==> src/rtl/exec_wb_buffer.sv <==
// Writeback buffer between execute and the CDB arbiter.
// In-order FIFO of completed results with valid/ready on both sides.
module exec_wb_buffer #(
   parameter int DEPTH     = 4,
   parameter int TAG_WIDTH = 5
) (
   input  logic                   clk,
   input  logic                   rst,
   input  logic                   flush,
   input  logic                   in_valid,
   output logic                   in_ready,
   input  logic [31:0]            in_value,
   input  logic                   in_comp_result,
   input  logic [TAG_WIDTH-1:0]   in_tag,
   input  logic [3:0]             in_optype,
   output logic                   out_valid,
   input  logic                   out_ready,
   output logic [31:0]            out_value,
   output logic                   out_comp_result,
   output logic [TAG_WIDTH-1:0]   out_tag,
   output logic [3:0]             out_optype,
   output logic [$clog2(DEPTH):0] count
);

   localparam int AW = $clog2(DEPTH);
   localparam int CW = AW + 1;
   localparam int EW = 32 + 1 + TAG_WIDTH + 4;

   logic [EW-1:0] mem_q [DEPTH];
   logic [AW-1:0] wr_ptr_q, wr_ptr_d;
   logic [AW-1:0] rd_ptr_q, rd_ptr_d;
   logic [CW-1:0] count_q, count_d;
   logic          push, pop;
   logic [EW-1:0] head;

   assign in_ready  = (count_q < CW'(DEPTH)) && !flush;
   assign out_valid = (count_q != '0);
   assign push      = in_valid && in_ready;
   assign pop       = out_valid && out_ready;
   assign count     = count_q;

   assign head = out_valid ? mem_q[rd_ptr_q] : '0;
   assign {out_value, out_comp_result, out_tag, out_optype} = head;

   always_comb begin
      wr_ptr_d = wr_ptr_q;
      rd_ptr_d = rd_ptr_q;
      count_d  = count_q;
      if (flush) begin
         wr_ptr_d = '0;
         rd_ptr_d = '0;
         count_d  = '0;
      end else begin
         if (push) wr_ptr_d = wr_ptr_q + 1'b1;
         if (pop)  rd_ptr_d = rd_ptr_q + 1'b1;
         unique case ({push, pop})
            2'b10:   count_d = count_q + 1'b1;
            2'b01:   count_d = count_q - 1'b1;
            default: count_d = count_q;
         endcase
      end
   end

   always_ff @(posedge clk) begin
      if (rst) begin
         wr_ptr_q <= '0;
         rd_ptr_q <= '0;
         count_q  <= '0;
      end else begin
         wr_ptr_q <= wr_ptr_d;
         rd_ptr_q <= rd_ptr_d;
         count_q  <= count_d;
      end
   end

   // Storage is never cleared; validity comes only from count.
   always_ff @(posedge clk) begin
      if (push) begin
         mem_q[wr_ptr_q] <= {in_value, in_comp_result, in_tag, in_optype};
      end
   end

   a_count_bound: assert property (
      @(posedge clk) disable iff (rst) count_q <= CW'(DEPTH)
   );

endmodule

==> config.mk <==
export PLATFORM = ihp-sg13g2
export DESIGN_NAME = exec_wb_buffer
export DESIGN_NICKNAME = d
export VERILOG_FILES = /design/src/rtl/exec_wb_buffer.sv
export SDC_FILE = /design/constraint.sdc
export NUM_CORES = 1
export LEC_CHECK = 0
export BUFFER_PORTS_ARGS = -buffer_cell sg13g2_buf_2
export CORE_MARGIN = 35
export CORE_UTILIZATION = 63
export CTS_CLUSTER_DIAMETER = 100
export CTS_CLUSTER_SIZE = 5
export DETAILED_ROUTE_END_ITERATION = 7
export GPL_TIMING_DRIVEN = 0
export PLACE_DENSITY = 0.87
export SYNTH_ARGS = -nofsm -noshare
export SYNTH_HDL_FRONTEND = slang
export SYNTH_SLANG_ARGS = --single-unit
==> constraint.sdc <==
create_clock -name clk -period 1.45 [get_ports clk]
set_input_delay 0.145 -clock clk [delete_from_list [all_inputs] [get_ports clk]]
set_output_delay 0.145 -clock clk [all_outputs]
set_load 0.005 [all_outputs]
==> ihp-sg13g2_excerpts/config.mk <==
# Excerpt of ihp-sg13g2/config.mk
# The design's config.mk overrides what is set with ?=.
export DONT_USE_CELLS += \
sg13g2_lgcp_1 \
sg13g2_sighold \
sg13g2_slgcp_1 \
sg13g2_dfrbp_2
export MIN_ROUTING_LAYER    ?= Metal2
export MAX_ROUTING_LAYER    ?= Metal5
==> ihp-sg13g2_excerpts/tech.lef <==
# Excerpt of ihp-sg13g2/lef/sg13g2_tech.lef
LAYER Metal2
  TYPE ROUTING ;
  DIRECTION VERTICAL ;
  PITCH 0.48 ;
  WIDTH 0.20 ;
END Metal2
LAYER Metal3
  TYPE ROUTING ;
  DIRECTION HORIZONTAL ;
  PITCH 0.42 ;
  WIDTH 0.20 ;
END Metal3
LAYER Metal4
  TYPE ROUTING ;
  DIRECTION VERTICAL ;
  PITCH 0.48 ;
  WIDTH 0.20 ;
END Metal4
LAYER Metal5
  TYPE ROUTING ;
  DIRECTION HORIZONTAL ;
  PITCH 0.42 ;
  WIDTH 0.20 ;
END Metal5
# Excerpt of ihp-sg13g2/lef/sg13g2_stdcell.lef
SITE CoreSite
  CLASS CORE ;
  SIZE 0.48 BY 3.78 ;
END CoreSite
==> ihp-sg13g2_excerpts/setRC.tcl <==
# Excerpt of ihp-sg13g2/setRC.tcl
# kohm/um and pF/um, for estimates until the routed wires are extracted.
set_layer_rc -layer Metal2 -resistance 2.53519E-03 -capacitance 1.69121E-04
set_layer_rc -layer Metal3 -resistance 1.54329E-03 -capacitance 1.82832E-04
set_layer_rc -layer Metal4 -resistance 6.31424E-04 -capacitance 1.66454E-04
set_layer_rc -layer Metal5 -resistance 6.84051E-04 -capacitance 8.57431E-05
set_wire_rc -signal -resistance 2.07259E-03 -capacitance 1.73072E-04
set_wire_rc -clock -resistance 2.48603E-03 -capacitance 1.44812E-04
==> ihp-sg13g2_excerpts/cells.lib <==
/* An excerpt, not the whole library; the values are those that the flow read. It holds, for a
   selection of cell families, the type with the most total area after synthesis of run 1. Some
   cells of the worst setup path after layout of run 1 are included. Some of that path's arcs have
   their delay table, with only the index points near the path's slews and loads. Where several
   tables fit an arc's edges, the slowest sets its delay; tables that set no delay on this path are
   left out. Everything else is left out. */
/* ihp-sg13g2/lib/sg13g2_stdcell_typ_1p20V_25C.lib */
library (sg13g2_stdcell_typ_1p20V_25C) {
  delay_model : table_lookup;
  capacitive_load_unit (1,pf);
  leakage_power_unit : "1pW";
  time_unit : "1ns";
  voltage_unit : "1V";
  input_threshold_pct_fall : 50;
  input_threshold_pct_rise : 50;
  nom_temperature : 25;
  nom_voltage : 1.2;
  output_threshold_pct_fall : 50;
  output_threshold_pct_rise : 50;
  slew_lower_threshold_pct_fall : 20;
  slew_lower_threshold_pct_rise : 20;
  slew_upper_threshold_pct_fall : 80;
  slew_upper_threshold_pct_rise : 80;
  operating_conditions (sg13g2_stdcell_typ_1p20V_25C) {
    process : 1;
    temperature : 25;
    voltage : 1.2;
  }
  lu_table_template (TIMING_DELAY_7x7ds1) {
    variable_1 : input_net_transition;
    variable_2 : total_output_net_capacitance;
  }
  cell (sg13g2_and2_1) {
    area : 9.072;
    cell_leakage_power : 137.61;
    pin (X) {
      direction : "output";
      function : "(A*B)";
      max_capacitance : 0.3;
    }
    pin (A) {
      direction : "input";
      capacitance : 0.00254256;
    }
    pin (B) {
      direction : "input";
      capacitance : 0.00253612;
    }
  }
  cell (sg13g2_buf_8) {
    area : 23.5872;
    cell_leakage_power : 692.69;
    pin (X) {
      direction : "output";
      function : "A";
      max_capacitance : 2.4;
      timing () {
        related_pin : "A";
        timing_sense : positive_unate;
        timing_type : combinational;
        cell_rise (TIMING_DELAY_7x7ds1) {
          index_1 ("0.0186, 0.0966, 0.174");
          index_2 ("0.001, 0.1872, 0.312");
          values ( \
            "0.0558704, 0.128711, 0.172578", \
            "0.0936785, 0.167695, 0.211413", \
            "0.118276, 0.194256, 0.23788" \
          );
        }
      }
    }
    pin (A) {
      direction : "input";
      capacitance : 0.00856578;
    }
  }
  cell (sg13g2_dfrbpq_1) {
    area : 48.9888;
    cell_leakage_power : 510.516;
    pin (Q) {
      direction : "output";
      function : "IQ";
      max_capacitance : 0.3;
    }
    pin (CLK) {
      direction : "input";
      capacitance : 0.00276968;
    }
    pin (D) {
      direction : "input";
      capacitance : 0.00141962;
    }
    pin (RESET_B) {
      direction : "input";
      capacitance : 0.00508666;
    }
    ff (IQ,IQN) {
      clear : "RESET_B'";
      clocked_on : "CLK";
      next_state : "D";
    }
  }
  cell (sg13g2_dfrbpq_2) {
    area : 50.8032;
    pin (Q) {
      direction : "output";
      function : "IQ";
      max_capacitance : 0.6;
      timing () {
        related_pin : "CLK";
        timing_sense : non_unate;
        timing_type : rising_edge;
        cell_fall (TIMING_DELAY_7x7ds1) {
          index_1 ("0.0186, 0.0966");
          index_2 ("0.001, 0.0468, 0.078");
          values ( \
            "0.166796, 0.229169, 0.264228", \
            "0.204373, 0.266674, 0.301771" \
          );
        }
      }
    }
    pin (CLK) {
      direction : "input";
      capacitance : 0.00277906;
    }
    pin (D) {
      direction : "input";
      capacitance : 0.00142328;
    }
    pin (RESET_B) {
      direction : "input";
      capacitance : 0.00513072;
    }
    ff (IQ,IQN) {
      clear : "RESET_B'";
      clocked_on : "CLK";
      next_state : "D";
    }
  }
  cell (sg13g2_mux2_1) {
    area : 18.144;
    cell_leakage_power : 246.339;
    pin (X) {
      direction : "output";
      function : "(!S*A0)+(S*A1)";
      max_capacitance : 0.3;
      timing () {
        related_pin : "S";
        timing_sense : negative_unate;
        timing_type : combinational;
        when : "(A0 * !A1)";
        cell_fall (TIMING_DELAY_7x7ds1) {
          index_1 ("0.174, 0.3294, 0.6408");
          index_2 ("0.001, 0.0234");
          values ( \
            "0.193266, 0.259153", \
            "0.223782, 0.289763", \
            "0.268417, 0.334422" \
          );
        }
      }
    }
    pin (A0) {
      direction : "input";
      capacitance : 0.00278055;
    }
    pin (A1) {
      direction : "input";
      capacitance : 0.00288461;
    }
    pin (S) {
      direction : "input";
      capacitance : 0.00505031;
    }
  }
  cell (sg13g2_nand3_1) {
    area : 9.072;
    pin (Y) {
      direction : "output";
      function : "!(A*B*C)";
      max_capacitance : 0.3;
      timing () {
        related_pin : "A";
        timing_sense : negative_unate;
        timing_type : combinational;
        cell_fall (TIMING_DELAY_7x7ds1) {
          index_1 ("0.0186, 0.0966, 0.174");
          index_2 ("0.001, 0.0234");
          values ( \
            "0.0439296, 0.180243", \
            "0.0694206, 0.217081", \
            "0.0856332, 0.252329" \
          );
        }
      }
    }
    pin (A) {
      direction : "input";
      capacitance : 0.00287977;
    }
    pin (B) {
      direction : "input";
      capacitance : 0.00300949;
    }
    pin (C) {
      direction : "input";
      capacitance : 0.00297917;
    }
  }
  cell (sg13g2_nor2_2) {
    area : 10.8864;
    pin (Y) {
      direction : "output";
      function : "!(A+B)";
      max_capacitance : 0.3;
      timing () {
        related_pin : "B";
        timing_sense : negative_unate;
        timing_type : combinational;
        cell_rise (TIMING_DELAY_7x7ds1) {
          index_1 ("0.174, 0.3294");
          index_2 ("0.001, 0.0234");
          values ( \
            "0.062146, 0.161613", \
            "0.0767924, 0.204997" \
          );
        }
      }
    }
    pin (A) {
      direction : "input";
      capacitance : 0.00580332;
    }
    pin (B) {
      direction : "input";
      capacitance : 0.00560432;
    }
  }
}
The excerpt's cells in the synthesized netlist of run 1
instances and area
  cell type                      count  total area (um^2)
  dfrbpq_1                       177    8671.0
  mux2_1                         167    3030.0
  and2_1                         42     381.0
  buf_8                          14     330.2
  nand3_1                        5      45.4
  nor2_2                         1      10.9
  types not in the excerpt (23)  104    2400.5
  total                          510    14869.0

Worst setup path after layout of run 1, arc by arc
Loads are pin plus wire capacitance. Wire resistance can move a delay away from a plain table lookup.

launch
  path kind = reg2reg
  clock arrival at the launching flip-flop = 0.3711 ns

arcs
  cell type  arc       edges         wire delay to the input (ns)  slew at the input (ns)  fanout  output load (pF)  cell delay (ns)
  dfrbpq_2   CLK to Q  rise to fall  0.0000                        0.0265                  2       0.0237            0.2012
  buf_16     A to X    fall to fall  0.0004                        0.0488                  7       0.0500            0.0858
  inv_4      A to Y    fall to rise  0.0018                        0.0258                  3       0.0135            0.0275
  nand3_1    A to Y    rise to fall  0.0001                        0.0220                  2       0.0189            0.1544
  nor2_2     B to Y    fall to rise  0.0003                        0.1832                  1       0.0121            0.1129
  buf_8      A to X    rise to rise  0.0002                        0.0915                  6       0.0954            0.1279
  buf_16     A to X    rise to rise  0.0013                        0.0607                  3       0.0201            0.0801
  buf_1      A to X    rise to rise  0.0003                        0.0209                  8       0.0762            0.2615
  mux2_1     S to X    rise to fall  0.0034                        0.3135                  1       0.0074            0.2396

end of the path
  data arrival time = 1.6699 ns
  required time = 1.7047 ns
  slack = 0.0348 ns

==> flow_metrics.env, run 1 <==
export IMPL_outcome="finished with violations"
export IMPL_violations="max-fanout violations"
export IMPL_setup_violations=0
export IMPL_globalplace_congestion=0.517
export IMPL_worstPathRequired_ps=1700
export IMPL_hp_class="in2reg"
export IMPL_nets=959
export IMPL_fin_crit_sh=0.976
export IMPL_grt_usage=0.0798
export IMPL_antenna_left=0
export IMPL_cp_end_kind="register"
export IMPL_fill_cells=568
export IMPL_multiInputGateArea_mm2=0.00545
export IMPL_final_cell_area_mm2=0.0200
export IMPL_final_cells=925
export IMPL_die_w_um=224
export IMPL_fin_util=0.888
export IMPL_fp_dieH_um=224
export IMPL_fin_crit_ps=1420
export IMPL_setup_slack_ps=34.8
export IMPL_slew_viol_final=0
export IMPL_leakage_nw=374
export IMPL_rsz0062_at_grt="true"
export IMPL_diodes=0
export IMPL_hold_viol_final=0
export IMPL_portBuffers=93
export IMPL_pre_cts_ws_ps=-88.7
export IMPL_grt_pass1_wl_mm=45.6
export IMPL_hpwlAfterDp_mm=21.0
export IMPL_power_density_mw_per_mm2=677
export IMPL_drcViolationCount=0
export IMPL_first_iter_violations=280
export IMPL_rows=39
export IMPL_synth_area_mm2=0.0149
export IMPL_grt_max_degree=17
export IMPL_htreeDepth=5
export IMPL_worstSetupStartpointType="register"
export IMPL_ir_drop_mv=9.70
export IMPL_routed_wl_mm=32.5
export IMPL_antenna_found_initial=0
export IMPL_cts_sinks=177
export IMPL_design_core_area_mm2=0.0226
export IMPL_dieArea_mm2=0.0500
export IMPL_num_io_pins=94
export IMPL_dp_cells=809
export IMPL_num_tap_cells=0
export IMPL_synth_top_area_frac=0.583
export IMPL_tns_ps=0
export IMPL_crit_arrival_ps=1670
export IMPL_ys_ff_latch=177
export IMPL_clock_root_buffer="buf_8"
export IMPL_grt_pass1_vias=5914
export IMPL_cap_violations=0
export IMPL_dr_pass1_iters=4
export IMPL_numCtsBuffers=49
export IMPL_synth_area_leaders="dfrbpq_1, mux2_1, mux4_1, and2_1, buf_8"
export IMPL_syn_area_per_cell_um2=29.2
export IMPL_synth_top_area_cell="dfrbpq_1"
export IMPL_max_slew_margin=0.864
export IMPL_fmax_mhz=707
export IMPL_setup_worst_path_class="reg2reg"
export IMPL_netlist_instances=510
export IMPL_initial_core_util=0.659
export IMPL_worstMarginPinSlew_ps=341
export IMPL_insertion_delay_ps=370
export IMPL_area_growth_pct=34.8
export IMPL_finClkSkew_ps=10.4
export IMPL_vias=5508
export IMPL_cts_tree="built"
export IMPL_viasPerCell=5.95
export IMPL_synth_warnings=1
export IMPL_synth_cell_type_count=29
export IMPL_cp_max_fo=8
export IMPL_regArea_mm2=0.00867
export IMPL_drive_gt1_frac=0.218
export IMPL_wl_per_cell_um=35.2
export IMPL_synth_seq_area_share=0.583
export IMPL_clockBufferDepth=3
export IMPL_drv_fanout=1
export IMPL_clk_pin_slew_ps=30
export IMPL_gr_total_overflow=0
export IMPL_place_area_mm2=0.0172
## Yosys cell counts (all sizes together)
cell	count
dfrbpq	177
nor4	1
a21oi	2
xor2	2
mux2	169
or2	1
nand2	2
buf	36
tiehi	1
mux4	42
a21o	2
nand2b	1
xnor2	3
nand3	5
o21ai	2
nor2	11
and2	42
nor2b	2
nor3	4
inv	5
## sequential cells by signal (all words and copies together) (netlist names), named ones only
name / count
count: 3
mem_q: 168
rd_ptr_q: 2
wr_ptr_q: 2
## layout by cell type, fill, tap and decap left out, types with 3 or more instances in the layout
cell           instances
tiehi                177
mux4_1                42
buf_1                 28
and2_1                42
mux2_1               167
nand3_1                5
buf_4                  6
xnor2_1                3
dlygate4sd3_1         42
nor3_2                 3
buf_16                28
nor2_1                10
dfrbpq_1             176
buf_8                 59
buf_2                 97
inv_1                 18
## what timing repair did
action                                  4_1_cts  5_1_grt
setup buffers                                 5        6
pin swaps                                     1        3
endpoints found under the setup margin      171      121
resized for setup                            43       23
hold buffers                                 42        0
endpoints found under the hold margin       160        0
## final timing paths
kind / cells past startpoint / slack [ps] / from / end
setup / recovery: 8 / 30 / count[2] / mem_q[1][19]
setup reg to reg: 8 / 30 / count[2] / mem_q[1][19]
hold / removal: 4 / 80 / rst / wr_ptr_q[1]
hold reg to reg: 1 / 320 / mem_q[3][40] / mem_q[3][40]
## layout make-up
| class | count | share of cell area |
|---|---|---|
| flip-flops and latches | 177 | 0.433 |
| multi-input cells | 291 | 0.272 |
| repair buffers | 176 | 0.110 |
| clock buffers | 49 | 0.0750 |
| tie cells | 177 | 0.0641 |
| plain buffers | 35 | 0.0402 |
| clock inverters | 15 | 0.00407 |
| inverters | 5 | 0.00190 |
## stage by stage
step | total power, mW | hold WS (ps)
floorplan | 8.17 | 274
global placement | 8.38 | 308
CTS | 13.4 | 47.2
finish | 13.6 | 80.9
global route | 13.9 | 76.4
detailed placement | 8.47 | 309
## cell families (layout without fill, tap and decap cells)
kind of cell              Yosys count  after routing  synth area share
xor gates and xnor gates            5              5           0.00488
and+or+nand+nor                    69             69            0.0437
buffers and inverters              41            280            0.0495
AOI/OAI and AO/OA                   6              6           0.00415
other                               1            177          0.000488
muxes                             211            211             0.314
DFF                               177            177             0.583
## critical path: stages (launching register included)
cell and delay, ps:
dfrbpq_2 200, buf_16 90, inv_4 30, nand3_1 150, nor2_2 110, buf_8 130, buf_16 80, buf_1 260
mux2_1 240
## power by group
part | internal [mW] | total [mW] | switching, mW
registers | 7.36 | 7.60 | 0.240
clock network | 3.31 | 4.96 | 1.65
logic | 0.649 | 1.02 | 0.369
total | 11.3 | 13.6 | 2.26
## layer usage
layer / GRT usage / vias to the layer above / routed length [um]
Metal5: 0 / - / 0
Metal4: 0.00431 / 0 / 1360
Metal3: 0.112 / 177 / 12400
Metal2: 0.215 / 2638 / 18800
Metal1: - / 2693 / -
No activity file was read; power rests on OpenSTA's default activity.
==> run 2, diff against run 1 <==
--- a/config.mk
+++ b/config.mk
@@ -12,7 +12,8 @@
 export CTS_CLUSTER_SIZE = 5
 export DETAILED_ROUTE_END_ITERATION = 7
 export GPL_TIMING_DRIVEN = 0
-export PLACE_DENSITY = 0.87
+export PLACE_DENSITY = 0.88
+export SETUP_SLACK_MARGIN = 0.2
 export SYNTH_ARGS = -nofsm -noshare
 export SYNTH_HDL_FRONTEND = slang
 export SYNTH_SLANG_ARGS = --single-unit
==> run 2 against run 1 <==
Net effect:
- the run ends with max-fanout violations, negative setup slack unresolved
- hold slack worse by 45 ps
- clock power grew 1%
- final cell count is 1.9% higher
- die area unchanged
- global-route usage grew 0.39 points
- clock skew increased by 3.4 ps
- utilization increased by 3.3 points
- total power increased by 1.0%
- sequential share of layout area is 1.6 points lower
- combinational power increased by 6%
- cell area is 3.7% higher
- routed wire length is 12% higher
- largest cell class unchanged
==> flow_metrics.env, run 2 (synthesized netlist as in run 1, its figures left out) <==
export IMPL_dieArea_mm2=0.0500
export IMPL_numCtsBuffers=49
export IMPL_worstMarginPinSlew_ps=220
export IMPL_place_area_mm2=0.0172
export IMPL_violations="max-fanout violations, negative setup slack"
export IMPL_cap_violations=0
export IMPL_clock_root_buffer="buf_8"
export IMPL_setup_slack_ps=-50.4
export IMPL_drcViolationCount=0
export IMPL_drive_gt1_frac=0.248
export IMPL_portBuffers=93
export IMPL_num_tap_cells=0
export IMPL_diodes=0
export IMPL_vias=5925
export IMPL_wl_metal2_mm=19.8
export IMPL_tns_ps=-1150
export IMPL_layout_commonest_cell="tiehi"
export IMPL_initial_core_util=0.659
export IMPL_largest_register="mem_q"
export IMPL_num_io_pins=94
export IMPL_insertion_delay_ps=380
export IMPL_rsz0062_at_grt="true"
export IMPL_globalplace_congestion=0.528
export IMPL_final_cell_area_mm2=0.0208
export IMPL_outcome="finished with violations"
export IMPL_clk_pin_slew_ps=30
export IMPL_grt_max_degree=17
export IMPL_power_mw=13.7
export IMPL_hold_viol_final=0
export IMPL_design_core_area_mm2=0.0226
export IMPL_viasPerCell=6.28
export IMPL_fmax_mhz=666
export IMPL_finClkSkew_ps=13.8
export IMPL_rows=39
export IMPL_die_w_um=224
export IMPL_fin_crit_ps=1500
export IMPL_setup_violations=51
export IMPL_antenna_left=0
export IMPL_grt_pass1_wl_mm=48.3
export IMPL_routed_wl_mm=36.3
export IMPL_dr_pass1_iters=5
export IMPL_setup_worst_path_class="reg2out"
export IMPL_area_growth_pct=39.9
export IMPL_grt_pass1_vias=6064
export IMPL_htreeDepth=5
export IMPL_leakage_nw=361
export IMPL_pre_cts_ws_ps=-63.7
export IMPL_grt_usage=0.0837
export IMPL_hp_class="in2reg"
export IMPL_cts_tree="built"
export IMPL_power_density_mw_per_mm2=660
export IMPL_wl_metal3_mm=14.8
export IMPL_drv_fanout=1
export IMPL_antenna_found_initial=0
export IMPL_fp_dieH_um=224
export IMPL_fin_crit_sh=1.03
export IMPL_max_slew_margin=0.912
export IMPL_crit_arrival_ps=1360
export IMPL_cp_end_kind="output port"
export IMPL_gr_total_overflow=0
export IMPL_wl_metal4_mm=1.79
export IMPL_cts_sinks=177
export IMPL_ir_drop_mv=4.58
export IMPL_final_cell_mix="tiehi, dfrbpq_1, mux2_1, buf_2, buf_8"
export IMPL_largest_reg_flops=168
export IMPL_cp_max_fo=8
export IMPL_hpwlAfterDp_mm=20.7
export IMPL_nets=977
export IMPL_clockBufferDepth=3
export IMPL_first_iter_violations=458
export IMPL_worstSetupStartpointType="register"
export IMPL_worstPathRequired_ps=1310
export IMPL_slew_viol_final=0
export IMPL_fill_cells=463
export IMPL_wl_per_cell_um=38.5
==> run 2: cell count changes in the layout (fill, tap and decap cells not counted), sizes merged <==
cell | previous run | this run
buf | 218 | 236
==> run 2: timing repair <==
item,4_1_cts,5_1_grt
endpoints found under the hold margin,162,0
gates resized for setup,102,38
setup buffers,12,16
setup endpoints to repair,171,171
hold buffers,42,0
pin swaps,1,7
==> run 2: worst paths after layout <==
kind	from	cells after the start	slack (ps)	endpoint
max	count[2]	8	-50	out_tag[2]
min	rst	4	40	count[2]
max reg2reg	count[2]	13	-20	mem_q[3][18]
min reg2reg	mem_q[1][12]	1	320	mem_q[1][12]
==> run 2: layer usage <==
metal / global-route usage / share of wire / up-vias
Metal4: 0 / 0.049 / 3
Metal1: - / - / 2738
Metal5: 0 / 0.00030 / -
Metal3: 0.129 / 0.41 / 230
Metal2: 0.215 / 0.54 / 2954
==> run 2: layout make-up <==
class	count	area (um^2)	share of cell area
Sequential cell	177	8670	0.417
Multi-Input combinational cell	291	5460	0.263
Timing Repair Buffer	193	2850	0.137
Clock buffer	49	1500	0.0723
Tie cell	177	1280	0.0618
Buffer	36	896	0.0431
Clock inverter	15	81.6	0.00393
Inverter	5	45.4	0.00218
==> run 2: critical path: stages (launching register included) <==
cell and delay [ps]:
dfrbpq_2 200, buf_8 80, buf_16 70, nor3_2 140, inv_4 120, buf_8 110, buf_16 80, and2_1 80
buf_2 90
==> run 2: stage by stage <==
stage	util	instances	hold slack, ps
after floorplan	-	686	274
after global placement	0.753	779	308
after detailed placement	0.762	809	309
after CTS	0.898	927	35.1
after global routing	0.921	943	17.6
final	0.921	943	35.5
==> run 2: power by group <==
part | switching (mW) | total, mW | internal (mW)
registers | 0.255 | 7.61 | 7.36
clock network | 1.72 | 5.03 | 3.31
logic | 0.396 | 1.08 | 0.679
total | 2.37 | 13.7 | 11.3
